==> src/rtl/lsu_pkg.sv <==
// Shared definitions for the load/store unit: funct3 encodings, FSM states
// and small combinational helpers used by the datapath.
package lsu_pkg;

    localparam logic [2:0] F3_LB  = 3'b000;
    localparam logic [2:0] F3_LH  = 3'b001;
    localparam logic [2:0] F3_LW  = 3'b010;
    localparam logic [2:0] F3_LBU = 3'b100;
    localparam logic [2:0] F3_LHU = 3'b101;
    localparam logic [2:0] F3_SB  = 3'b000;
    localparam logic [2:0] F3_SH  = 3'b001;
    localparam logic [2:0] F3_SW  = 3'b010;

    typedef enum logic [1:0] {
        IDLE = 2'd0,
        ACC0 = 2'd1,
        ACC1 = 2'd2,
        RESP = 2'd3
    } lsu_state_t;

    function automatic logic [2:0] size_of(input logic [2:0] funct3);
        logic [2:0] size;
        case (funct3[1:0])
            2'b00:   size = 3'd1;
            2'b01:   size = 3'd2;
            default: size = 3'd4;
        endcase
        return size;
    endfunction

    // Stores only have byte/half/word; unsigned forms exist for loads only.
    function automatic logic funct3_legal(input logic we, input logic [2:0] funct3);
        logic ok;
        case (funct3)
            F3_LB, F3_LH, F3_LW: ok = 1'b1;
            F3_LBU, F3_LHU:      ok = ~we;
            default:             ok = 1'b0;
        endcase
        return ok;
    endfunction

    function automatic logic [31:0] merge_word(input logic [31:0] old_word,
                                               input logic [31:0] new_word,
                                               input logic [3:0]  mask);
        logic [31:0] merged;
        for (int i = 0; i < 4; i++) begin
            merged[8*i +: 8] = mask[i] ? new_word[8*i +: 8] : old_word[8*i +: 8];
        end
        return merged;
    endfunction

endpackage

==> src/rtl/lsu_align.sv <==
// Combinational lane steering: byte mask and shifted store data over a
// two-word window, plus extraction and extension of load data.
module lsu_align
    import lsu_pkg::*;
(
    input  logic [1:0]  off,
    input  logic [2:0]  funct3,
    input  logic [31:0] wdata,
    input  logic [63:0] ld_word,
    output logic [7:0]  mask,
    output logic [63:0] st_data,
    output logic [31:0] ld_data
);

    logic [7:0]  size_mask_s;
    logic [31:0] ld_shift_s;

    // Store byte mask and data placed at the byte offset
    always_comb begin
        case (size_of(funct3))
            3'd1:    size_mask_s = 8'h01;
            3'd2:    size_mask_s = 8'h03;
            default: size_mask_s = 8'h0F;
        endcase
        mask    = size_mask_s << off;
        st_data = {32'h0000_0000, wdata} << {off, 3'b000};
    end

    // Load data aligned down from the offset, then sign/zero extended
    always_comb begin
        ld_shift_s = ld_word[{off, 3'b000} +: 32];
        case (funct3)
            F3_LB:   ld_data = {{24{ld_shift_s[7]}}, ld_shift_s[7:0]};
            F3_LH:   ld_data = {{16{ld_shift_s[15]}}, ld_shift_s[15:0]};
            F3_LW:   ld_data = ld_shift_s;
            F3_LBU:  ld_data = {24'h00_0000, ld_shift_s[7:0]};
            F3_LHU:  ld_data = {16'h0000, ld_shift_s[15:0]};
            default: ld_data = 32'h0000_0000;
        endcase
    end

endmodule

==> src/rtl/lsu.sv <==
// Load/store unit in front of a word-addressed async-read memory: sub-word
// stores by read-modify-write, word-crossing accesses split in two.
module lsu
    import lsu_pkg::*;
#(
    parameter bit ALLOW_MISALIGNED = 1'b1
) (
    input  logic        clk,
    input  logic        rst_n,
    input  logic        req_valid,
    output logic        req_ready,
    input  logic        req_we,
    input  logic [2:0]  req_funct3,
    input  logic [31:0] req_addr,
    input  logic [31:0] req_wdata,
    output logic        resp_valid,
    output logic [31:0] resp_rdata,
    output logic        resp_err,
    output logic        mem_we,
    output logic [31:0] mem_a,
    output logic [31:0] mem_wd,
    input  logic [31:0] mem_rd
);

    lsu_state_t  state_r, state_s;
    logic        we_r;
    logic [2:0]  funct3_r;
    logic [31:0] addr_r, wdata_r;
    logic [31:0] buf0_r, buf1_r;
    logic        resp_valid_r, resp_err_r;
    logic [31:0] resp_rdata_r;

    logic        req_spans_s, req_err_s, spans_s;
    logic [29:0] idx1_s;
    logic [31:0] ld_lo_s, ld_hi_s;
    logic [7:0]  mask_s;
    logic [63:0] st_data_s;
    logic [31:0] ld_data_s;

    assign req_ready  = (state_r == IDLE);
    assign resp_valid = resp_valid_r;
    assign resp_rdata = resp_rdata_r;
    assign resp_err   = resp_err_r;

    // Span and legality of the incoming request and of the latched one
    always_comb begin
        req_spans_s = ({2'b00, req_addr[1:0]} + {1'b0, size_of(req_funct3)}) > 4'd4;
        req_err_s   = ~funct3_legal(req_we, req_funct3) | (~ALLOW_MISALIGNED & req_spans_s);
        spans_s     = ({2'b00, addr_r[1:0]} + {1'b0, size_of(funct3_r)}) > 4'd4;
    end

    // Next-state logic
    always_comb begin
        state_s = state_r;
        case (state_r)
            IDLE: begin
                if (req_valid) begin
                    state_s = req_err_s ? RESP : ACC0;
                end else begin
                    state_s = IDLE;
                end
            end
            ACC0:    state_s = spans_s ? ACC1 : RESP;
            ACC1:    state_s = RESP;
            RESP:    state_s = IDLE;
            default: state_s = IDLE;
        endcase
    end

    // The second word index wraps within the 30-bit word space
    always_comb begin
        idx1_s  = addr_r[31:2] + 30'd1;
        ld_lo_s = (state_r == ACC0) ? mem_rd : buf0_r;
        ld_hi_s = (state_r == ACC1) ? mem_rd : buf1_r;
    end

    lsu_align u_align (
        .off     (addr_r[1:0]),
        .funct3  (funct3_r),
        .wdata   (wdata_r),
        .ld_word ({ld_hi_s, ld_lo_s}),
        .mask    (mask_s),
        .st_data (st_data_s),
        .ld_data (ld_data_s)
    );

    // Memory port driven straight from state so reset drops mem_we at once
    always_comb begin
        mem_we = 1'b0;
        mem_a  = 32'h0000_0000;
        mem_wd = 32'h0000_0000;
        case (state_r)
            ACC0: begin
                mem_a  = {addr_r[31:2], 2'b00};
                mem_we = we_r;
                mem_wd = we_r ? merge_word(mem_rd, st_data_s[31:0], mask_s[3:0]) : 32'h0000_0000;
            end
            ACC1: begin
                mem_a  = {idx1_s, 2'b00};
                mem_we = we_r;
                mem_wd = we_r ? merge_word(mem_rd, st_data_s[63:32], mask_s[7:4]) : 32'h0000_0000;
            end
            default: begin
                mem_we = 1'b0;
                mem_a  = 32'h0000_0000;
                mem_wd = 32'h0000_0000;
            end
        endcase
    end

    // State, latched request, load buffers and registered response
    always_ff @(posedge clk or negedge rst_n) begin
        if (!rst_n) begin
            state_r      <= IDLE;
            we_r         <= 1'b0;
            funct3_r     <= 3'b000;
            addr_r       <= 32'h0000_0000;
            wdata_r      <= 32'h0000_0000;
            buf0_r       <= 32'h0000_0000;
            buf1_r       <= 32'h0000_0000;
            resp_valid_r <= 1'b0;
            resp_err_r   <= 1'b0;
            resp_rdata_r <= 32'h0000_0000;
        end else begin
            state_r <= state_s;
            if (req_valid && req_ready) begin
                we_r     <= req_we;
                funct3_r <= req_funct3;
                addr_r   <= req_addr;
                wdata_r  <= req_wdata;
            end
            if (state_r == ACC0 && !we_r) begin
                buf0_r <= mem_rd;
            end
            if (state_r == ACC1 && !we_r) begin
                buf1_r <= mem_rd;
            end
            resp_valid_r <= (state_s == RESP);
            if (state_s == RESP) begin
                case (state_r)
                    IDLE: begin
                        resp_err_r   <= 1'b1;
                        resp_rdata_r <= 32'h0000_0000;
                    end
                    ACC0, ACC1: begin
                        resp_err_r   <= 1'b0;
                        resp_rdata_r <= we_r ? 32'h0000_0000 : ld_data_s;
                    end
                    default: begin
                        resp_err_r   <= 1'b0;
                        resp_rdata_r <= 32'h0000_0000;
                    end
                endcase
            end else begin
                resp_err_r   <= 1'b0;
                resp_rdata_r <= 32'h0000_0000;
            end
        end
    end

endmodule

==> config.mk <==
export PLATFORM = ihp-sg13g2
export DESIGN_NAME = lsu
export DESIGN_NICKNAME = d
export VERILOG_FILES = /design/src/rtl/lsu_pkg.sv /design/src/rtl/lsu_align.sv /design/src/rtl/lsu.sv
export SDC_FILE = /design/constraint.sdc
export NUM_CORES = 1
export LEC_CHECK = 0
export BUFFER_PORTS_ARGS = -buffer_cell sg13g2_buf_2
export CAP_MARGIN = 40
export CORE_UTILIZATION = 51
export CTS_BUF_LIST = sg13g2_buf_16
export CTS_CLUSTER_SIZE = 6
export DETAILED_ROUTE_END_ITERATION = 6
export PLACE_DENSITY = 0.85
export SLEW_MARGIN = 30
export SYNTH_ARGS = -nofsm -noshare
export SYNTH_HDL_FRONTEND = slang
export SYNTH_SLANG_ARGS = --single-unit
export TNS_END_PERCENT = 5
==> constraint.sdc <==
create_clock -name clk -period 1.42 [get_ports clk]
set_input_delay 0.142 -clock clk [delete_from_list [all_inputs] [get_ports clk]]
set_output_delay 0.142 -clock clk [all_outputs]
set_load 0.01 [all_outputs]
==> impl_metrics.ini, run 1 <==
[run_status]
status = complete, but fails checks
violations = fanout limit, setup timing

[setup_path]
cp_data_arrival_time_ps = 1500
criticalPathCategory = reg2out
worstPathRequired_ps = 1280
rrSetupSlack_ps = -20
end_kind = output port
crit_path_start_kind = register
worst-path-max-fanout = 4

[floorplan]
rows = 49
die_w_um = 222
die_h_um = 222
io_pins = 203
die_area_um2 = 49200
floorplan.initialDensity_pct = 51.6
tapCellCount = 0
core_region_area_um2 = 34500

[finish]
fin_cells = 1287
n_antenna_cell = 0
nFillCells = 1531
post_route_cells_drive_above_1_share_pct = 29.3
syn2layout_area_growth_pct = 28.4
final_nets = 1392

[placement]
dp_cells = 1232
place_congestion = 0.581
dp_hpwl_um = 34900
io_buffers = 200

[detailed_routing]
wl_metal4_um = 3290
vias = 8786
wl_per_cell_um = 35.1
viasPerCell = 6.83
wl_metal3_um = 19900
drt-total-wl_um = 45100
ant_nets = 0
route.detailed.drc = 0
firstDrtPassIters = 6
routedLengthmetal2_um = 22000
drt_iter0_markers = 745

[timing]
period_share_pct = 116
drv_fanout = 1
relSlewSlack_pct = 88.1
worst_slew_pin_slew_ps = 300
setup_violations = 55
timing.final.crit_period_ps = 1640
max_freq_ghz = 0.609
worst_slack_ps = -222
final-max-slew-violation-count = 0
grt_setup_unrepaired = yes
finalSetupTns_ps = -5600
hold_viol = 0
skew_ps = 9.97

[clock_network]
clock_latency_ps = 290
htree_levels = 5
cts.sinks = 160
clockBufferDepth = 3
clk_pin_slew_ps = 20
clockRootBuffer = buf_16
cts_buffers = 49
cts_tree = done
ctsHoldBuffers = 0

[hold_path]
hold_path.class = in2reg

[global_route]
track_usage_pct = 12.0
grt_overflow = 0
grt_max_degree = 17
grt_pass1_vias = 8893
grt_pass1_wl_um = 66800
antenna_found_initial = 0

[yosys]
ys_warn_count = 1
syn_avg_cell_area_um2 = 18.5
synth_seq_cells = 160
yosys-top-cells-area = dfrbpq_1 (44%), mux2_1 (22%), nand2_1 (3.7%)
synth_common_cells = mux2_1 (218), dfrbpq_1 (160), nand2_1 (90), o21ai_1 (69), nor2_1 (66)
ys.flop_type = dfrbpq_1
syn_inst = 961
syn_area_um2 = 17800
synth_top_area_share_pct = 44.1
synth_cell_types = 34
seq_area_frac_synth_pct = 44.1
yosysTopAreaCell = dfrbpq_1
post-synth-top-count-cell = mux2_1

[power]
powerDensity_nw_per_um2 = 1250
leakage_nw = 950
irDropWorstVdd_uv = 115000

[job]
cap_violations = 0
[layout make-up]
class	count	area (µm²)	share of cell area [%]
Clock buffer	49	2220	9.73
Tie cell	2	14.5	0.0635
Sequential cell	160	7850	34.4
Timing Repair Buffer	382	3770	16.5
Multi-Input combinational cell	687	8950	39.2
Inverter	7	39.9	0.175
[path summary, 6_finish.rpt]
kind / from / to / cells after the start
setup / recovery: addr_r[21] / mem_a[31] / 6
hold reg to reg: buf0_r[1] / buf0_r[1] / 1
min in group asynchronous: rst_n / addr_r[4] / 2
setup reg to reg: addr_r[0] / resp_rdata[27] / 7
max in group asynchronous: rst_n / buf1_r[1] / 3
hold / removal: req_wdata[7] / wdata_r[7] / 2
[stage by stage]
stage               area (µm²)  power (mW)  hold WS [ps]  utilization [%]  setup slack, ps
finish                   22800        28.6          47.5             66.2             -222
CTS                      22600        28.2          20.7             65.6             -236
global placement         20100        20.6           309             58.3            -5.22
detailed placement       20100        20.9           311             58.3            -88.3
floorplan                17800        17.4           239                -             52.5
global route             22800        29.8          17.2             66.2             -325
[cell usage in the layout, fill, tap and decap left out, types with 20 or more instances in the layout]
cell      count
buf_2       242
mux2_1      217
dfrbpq_1    154
buf_1       101
nand2_1      89
o21ai_1      69
nor2_1       55
buf_16       52
a21oi_1      49
a22oi_1      33
and2_1       23
buf_8        20
[repair_timing]
item                                    CTS  global route
pin swaps                                30            20
setup buffers                             4             2
resized for setup                        64            37
endpoints found under the setup margin   75            76
[worst max-delay path: stages (launching register included)]
cell and delay [ps]:
dfrbpq_1 220, and3_1 180, and3_2 190, nand4_1 210, nor3_2 150, mux2_1 190
buf_2 90
[per-layer routing]
layer,GRT usage (%),up-vias,share of wire [%]
Metal3,18.8,445,44
Metal2,29.7,4128,49
Metal1,-,4210,-
Metal5,0,-,0.016
Metal4,0.707,3,7.3
[cell families after synthesis]
logic type | after synthesis | synth area share, %
buffers and inverters | 113 | 6.21
AOI/OAI and AO/OA | 182 | 10.3
DFF | 160 | 44.1
and+or+nand+nor | 247 | 11.7
other | 1 | 0.0408
muxes | 234 | 25.7
xor gates and xnor gates | 24 | 1.96
[registers in the layout (all words and copies together) (netlist names)]
register / count
we_r: 1
resp_valid: 1
addr_r: 32
state_r: 2
funct3_r: 3
resp_rdata: 32
wdata_r: 32
buf1_r: 24
buf0_r: 32
resp_err: 1
[where the power goes]
group          switching (mW)  internal, mW
Combinational            5.56          6.04
Sequential               1.10          9.14
Clock                    1.81          4.99
No activity file was read; power rests on OpenSTA's default activity.
==> inputs of run 2 (changes only) <==
- CORE_ASPECT_RATIO: not set -> 0.75
==> impl_metrics.ini, run 2 (same netlist as run 1, synthesis figures left out) <==
[finish]
nFillCells = 1571
n_antenna_cell = 0
final_common_cell = buf_2
final_cell_mix = buf_2 (243), mux2_1 (218), dfrbpq_1 (156), buf_1 (113), nand2_1 (87)
post_route_cells_drive_above_1_share_pct = 28.1
syn2layout_area_growth_pct = 28.5
final_nets = 1406
fin_cells = 1301

[floorplan]
floorplan.initialDensity_pct = 52.1
core_region_area_um2 = 34100
die_area_um2 = 49300
die_h_um = 197
io_pins = 203
rows = 42
die_w_um = 251
tapCellCount = 0

[clock_network]
cts_buffers = 49
cts_tree = done
clockBufferDepth = 3
cts.sinks = 160
clockRootBuffer = buf_16
htree_levels = 5
clk_pin_slew_ps = 20
clock_latency_ps = 290

[power]
powerDensity_nw_per_um2 = 1250
p_clk_share_pct = 23.7
switching_share_pct = 29.7
leakage_nw = 912
internal-power_mw = 20.1
irDropWorstVdd_uv = 12000
p_comb_share_pct = 40.5
power_frac_seq_pct = 35.8
p_switching_mw = 8.52

[timing]
worst_slew_pin_slew_ps = 351
period_share_pct = 115
drv_fanout = 1
grt_setup_unrepaired = yes
timing.final.crit_period_ps = 1630
relSlewSlack_pct = 86.0
final-max-slew-violation-count = 0
hold_ws_ps = 51.1
worst_slack_ps = -207
hold_viol = 0
setup_violations = 76
skew_ps = 4.57
max_freq_ghz = 0.614

[global_route]
grt_max_degree = 17
track_usage_pct = 12.0
grt_pass1_wl_um = 67800
antenna_found_initial = 0
grt_overflow = 0
grt_pass1_vias = 9007

[placement]
dp_hpwl_um = 35700
io_buffers = 200
dp_cells = 1234
place_congestion = 0.584

[detailed_routing]
drt-total-wl_um = 46200
vias = 8701
firstDrtPassIters = 5
viasPerCell = 6.69
wl_per_cell_um = 35.5
drt_iter0_markers = 602
ant_nets = 0
route.detailed.drc = 0

[setup_path]
r2r_cells = 8
worst-path-max-fanout = 5
cp_data_arrival_time_ps = 1490
crit_path_start_kind = register
criticalPathCategory = reg2out
end_kind = output port
worstPathRequired_ps = 1280

[job]
cap_violations = 0

[hold_path]
hold_path.class = in2reg
hold_depth = 2

[run_status]
status = complete, but fails checks
violations = fanout limit, setup timing
-- run 2: area by class of cell --
cell class | instances | area (µm²) | area share (%)
Clock buffer | 49 | 2220 | 9.72
Sequential cell | 160 | 7850 | 34.3
Inverter | 7 | 41.7 | 0.183
Timing Repair Buffer | 396 | 3840 | 16.8
Multi-Input combinational cell | 687 | 8900 | 38.9
Tie cell | 2 | 14.5 | 0.0635
-- run 2: what timing repair did --
action | 4_1_cts | 5_1_grt
pin swaps | 30 | 17
setup buffers | 6 | 12
hold buffers | 0 | 0
gates resized for setup | 44 | 21
setup endpoints to repair | 84 | 89
gates cloned | 0 | 0
-- run 2: power groups by stage --
stage / Combinational (mW) / Sequential (mW) / Clock, mW
5_1_grt: 12.4 / 10.4 / 7.00
3_5_place_dp: 10.8 / 10.2 / 0
2_1_floorplan: 7.59 / 9.85 / 0
6_report: 11.6 / 10.3 / 6.79
3_3_place_gp: 10.5 / 10.2 / 0
4_1_cts: 11.2 / 10.2 / 6.80
-- run 2: critical path, stage by stage, from the launching register on --
cell	delay (ps)
dfrbpq_1	180
and4_1	190
and4_2	240
buf_1	100
nand3_1	140
or3_1	170
a21oi_1	90
buf_2	100
-- run 2: metrics by stage --
stage	instance area (µm²)	TNS [ps]	worst slack [ps]	power (mW)	util [%]
final	22900	-6330	-207	28.7	67.0
after global routing	22900	-13340	-347	29.8	67.0
after CTS	22600	-5760	-209	28.2	66.3
after detailed placement	20200	-486	-46.2	21.0	59.1
after global placement	20200	0	20.8	20.6	59.0
after floorplan	17800	0	52.5	17.4	-
-- run 2: layer usage --
| layer | track usage [%] | wire, µm | up-vias |
|---|---|---|---|
| Metal1 | - | - | 4242 |
| Metal4 | 0.358 | 2050 | 12 |
| Metal5 | 0 | 96 | - |
| Metal2 | 27.8 | 22600 | 4107 |
| Metal3 | 20.6 | 21400 | 340 |
-- run 2: path summary, 6_finish.rpt --
check / startpoint / to / slack, ps
min in group asynchronous: rst_n / resp_rdata[12] / 180
min: req_wdata[14] / wdata_r[14] / 50
max in group asynchronous: rst_n / buf0_r[6] / 710
max reg2reg: addr_r[0] / resp_rdata[4] / -70
min reg2reg: buf1_r[4] / buf1_r[4] / 320
max: addr_r[3] / mem_a[18] / -210
==> inputs of run 3 (changes only) <==
- CORE_ASPECT_RATIO: 0.75 -> not set
- CORE_UTILIZATION: 51 -> 53
- PLACE_DENSITY: 0.85 -> 0.87
- SYNTH_HIERARCHICAL: not set -> 1
==> impl_metrics.ini, run 3 <==
[global_route]
grt_max_degree = 17
track_usage_pct = 12.3
grt_pass1_wl_um = 71200
antenna_found_initial = 0
grt_overflow = 0
grt_pass1_vias = 9179

[detailed_routing]
routedLengthmetal2_um = 24300
wl_metal4_um = 4640
ant_nets = 0
wl_per_cell_um = 36.1
drt-total-wl_um = 48700
route.detailed.drc = 0
wl_metal3_um = 19500
vias = 9492
drt_iter0_markers = 815
firstDrtPassIters = 5
viasPerCell = 7.04

[finish]
nFillCells = 1425
n_antenna_cell = 0
syn2layout_area_growth_pct = 27.9
fin_cells = 1348
postLayoutCellArea_um2 = 24500
multi_input_area_um2 = 10200
finish.utilization_pct = 69.9
regArea_um2 = 7870
final_nets = 1453
final_common_cell = mux2_1
post_route_cells_drive_above_1_share_pct = 30.4
final_cell_mix = mux2_1 (280), buf_2 (243), dfrbpq_1 (144), buf_1 (93), and2_1 (77)

[timing]
hold_viol = 0
hold_ws_ps = 49.6
worst_slack_ps = -226
finalSetupTns_ps = -10140
setup_violations = 81
skew_ps = 6.28
drv_fanout = 1
final-max-slew-violation-count = 0
grt_setup_unrepaired = yes
max_freq_ghz = 0.607
worst_slew_pin_slew_ps = 366
relSlewSlack_pct = 85.4
period_share_pct = 116
timing.final.crit_period_ps = 1650

[placement]
dpl-instance-area_um2 = 21500
dp_hpwl_um = 34700
place_congestion = 0.555
pre_cts_slack_ps = -55.7
dp_cells = 1271
io_buffers = 200

[run_status]
status = complete, but fails checks
violations = fanout limit, setup timing

[floorplan]
die_w_um = 225
core_region_area_um2 = 35100
die_area_um2 = 50700
io_pins = 203
floorplan.initialDensity_pct = 54.6
tapCellCount = 0
die_h_um = 225
rows = 49

[clock_network]
clockBufferDepth = 3
clk_pin_slew_ps = 20
cts.sinks = 160
htree_levels = 5
clock_latency_ps = 290
clockRootBuffer = buf_16
cts_buffers = 49
cts_tree = done

[setup_path]
cp_data_arrival_time_ps = 1820
crit_path_start_kind = register
criticalPathCategory = reg2reg
end_kind = register
worst-path-max-fanout = 8
worstPathRequired_ps = 1590

[power]
powerDensity_nw_per_um2 = 1270
power_mw = 31.1
irDropWorstVdd_uv = 34700
leakage_nw = 913

[yosys]
syn_avg_cell_area_um2 = 19.2
ys_warn_count = 4
syn_inst = 1000
syn_area_um2 = 19200

[job]
cap_violations = 0

[hold_path]
hold_path.class = in2reg
-- run 3: layer usage --
metal   global-route usage [%]  up-vias  part of all wire [%]
Metal5                       0        -                  0.28
Metal4                    1.25       21                   9.5
Metal3                    17.5      660                    40
Metal2                    32.4     4419                    50
Metal1                       -     4392                     -
-- run 3: what timing repair did --
item                                    4_1_cts  5_1_grt
cloned                                        0        0
endpoints found under the setup margin       87       90
hold endpoints to repair                     11        0
resized for setup                            72       28
pin swaps                                    15        8
hold buffers                                 11        0
setup buffers                                11        6
-- run 3: path summary, 6_finish.rpt --
kind                       depth (start not counted)    startpoint              to  slack (ps)
setup / recovery                                   9    state_r[0]  resp_rdata[20]        -230
hold / removal                                     2  req_addr[25]      addr_r[25]          50
setup reg to reg                                   9    state_r[0]  resp_rdata[20]        -230
hold reg to reg                                    1    buf1_r[16]      buf1_r[16]         320
max in group asynchronous                          4         rst_n      buf1_r[11]         820
min in group asynchronous                          1         rst_n      addr_r[20]         110
-- run 3: final cells by class --
type | count | share of cell area [%]
Sequential cell | 160 | 32.1
Inverter | 25 | 0.592
Timing Repair Buffer | 397 | 16.5
Clock buffer | 49 | 9.06
Tie cell | 11 | 0.325
Multi-Input combinational cell | 706 | 41.5
-- run 3: worst max-delay path, stage by stage (launching register included) --
cell and delay (ps):
dfrbpq_2 200, nor2b_2 160, buf_1 170, mux2_1 150
mux2_1 140, nor3_1 50, or4_1 290, buf_4 140
o21ai_1 120, and2_1 110
-- run 3: where the power goes --
group / internal [mW] / switching, mW
Combinational: 7.64 / 6.29
Clock: 4.99 / 1.81
Sequential: 9.12 / 1.23
Total: 21.8 / 9.32
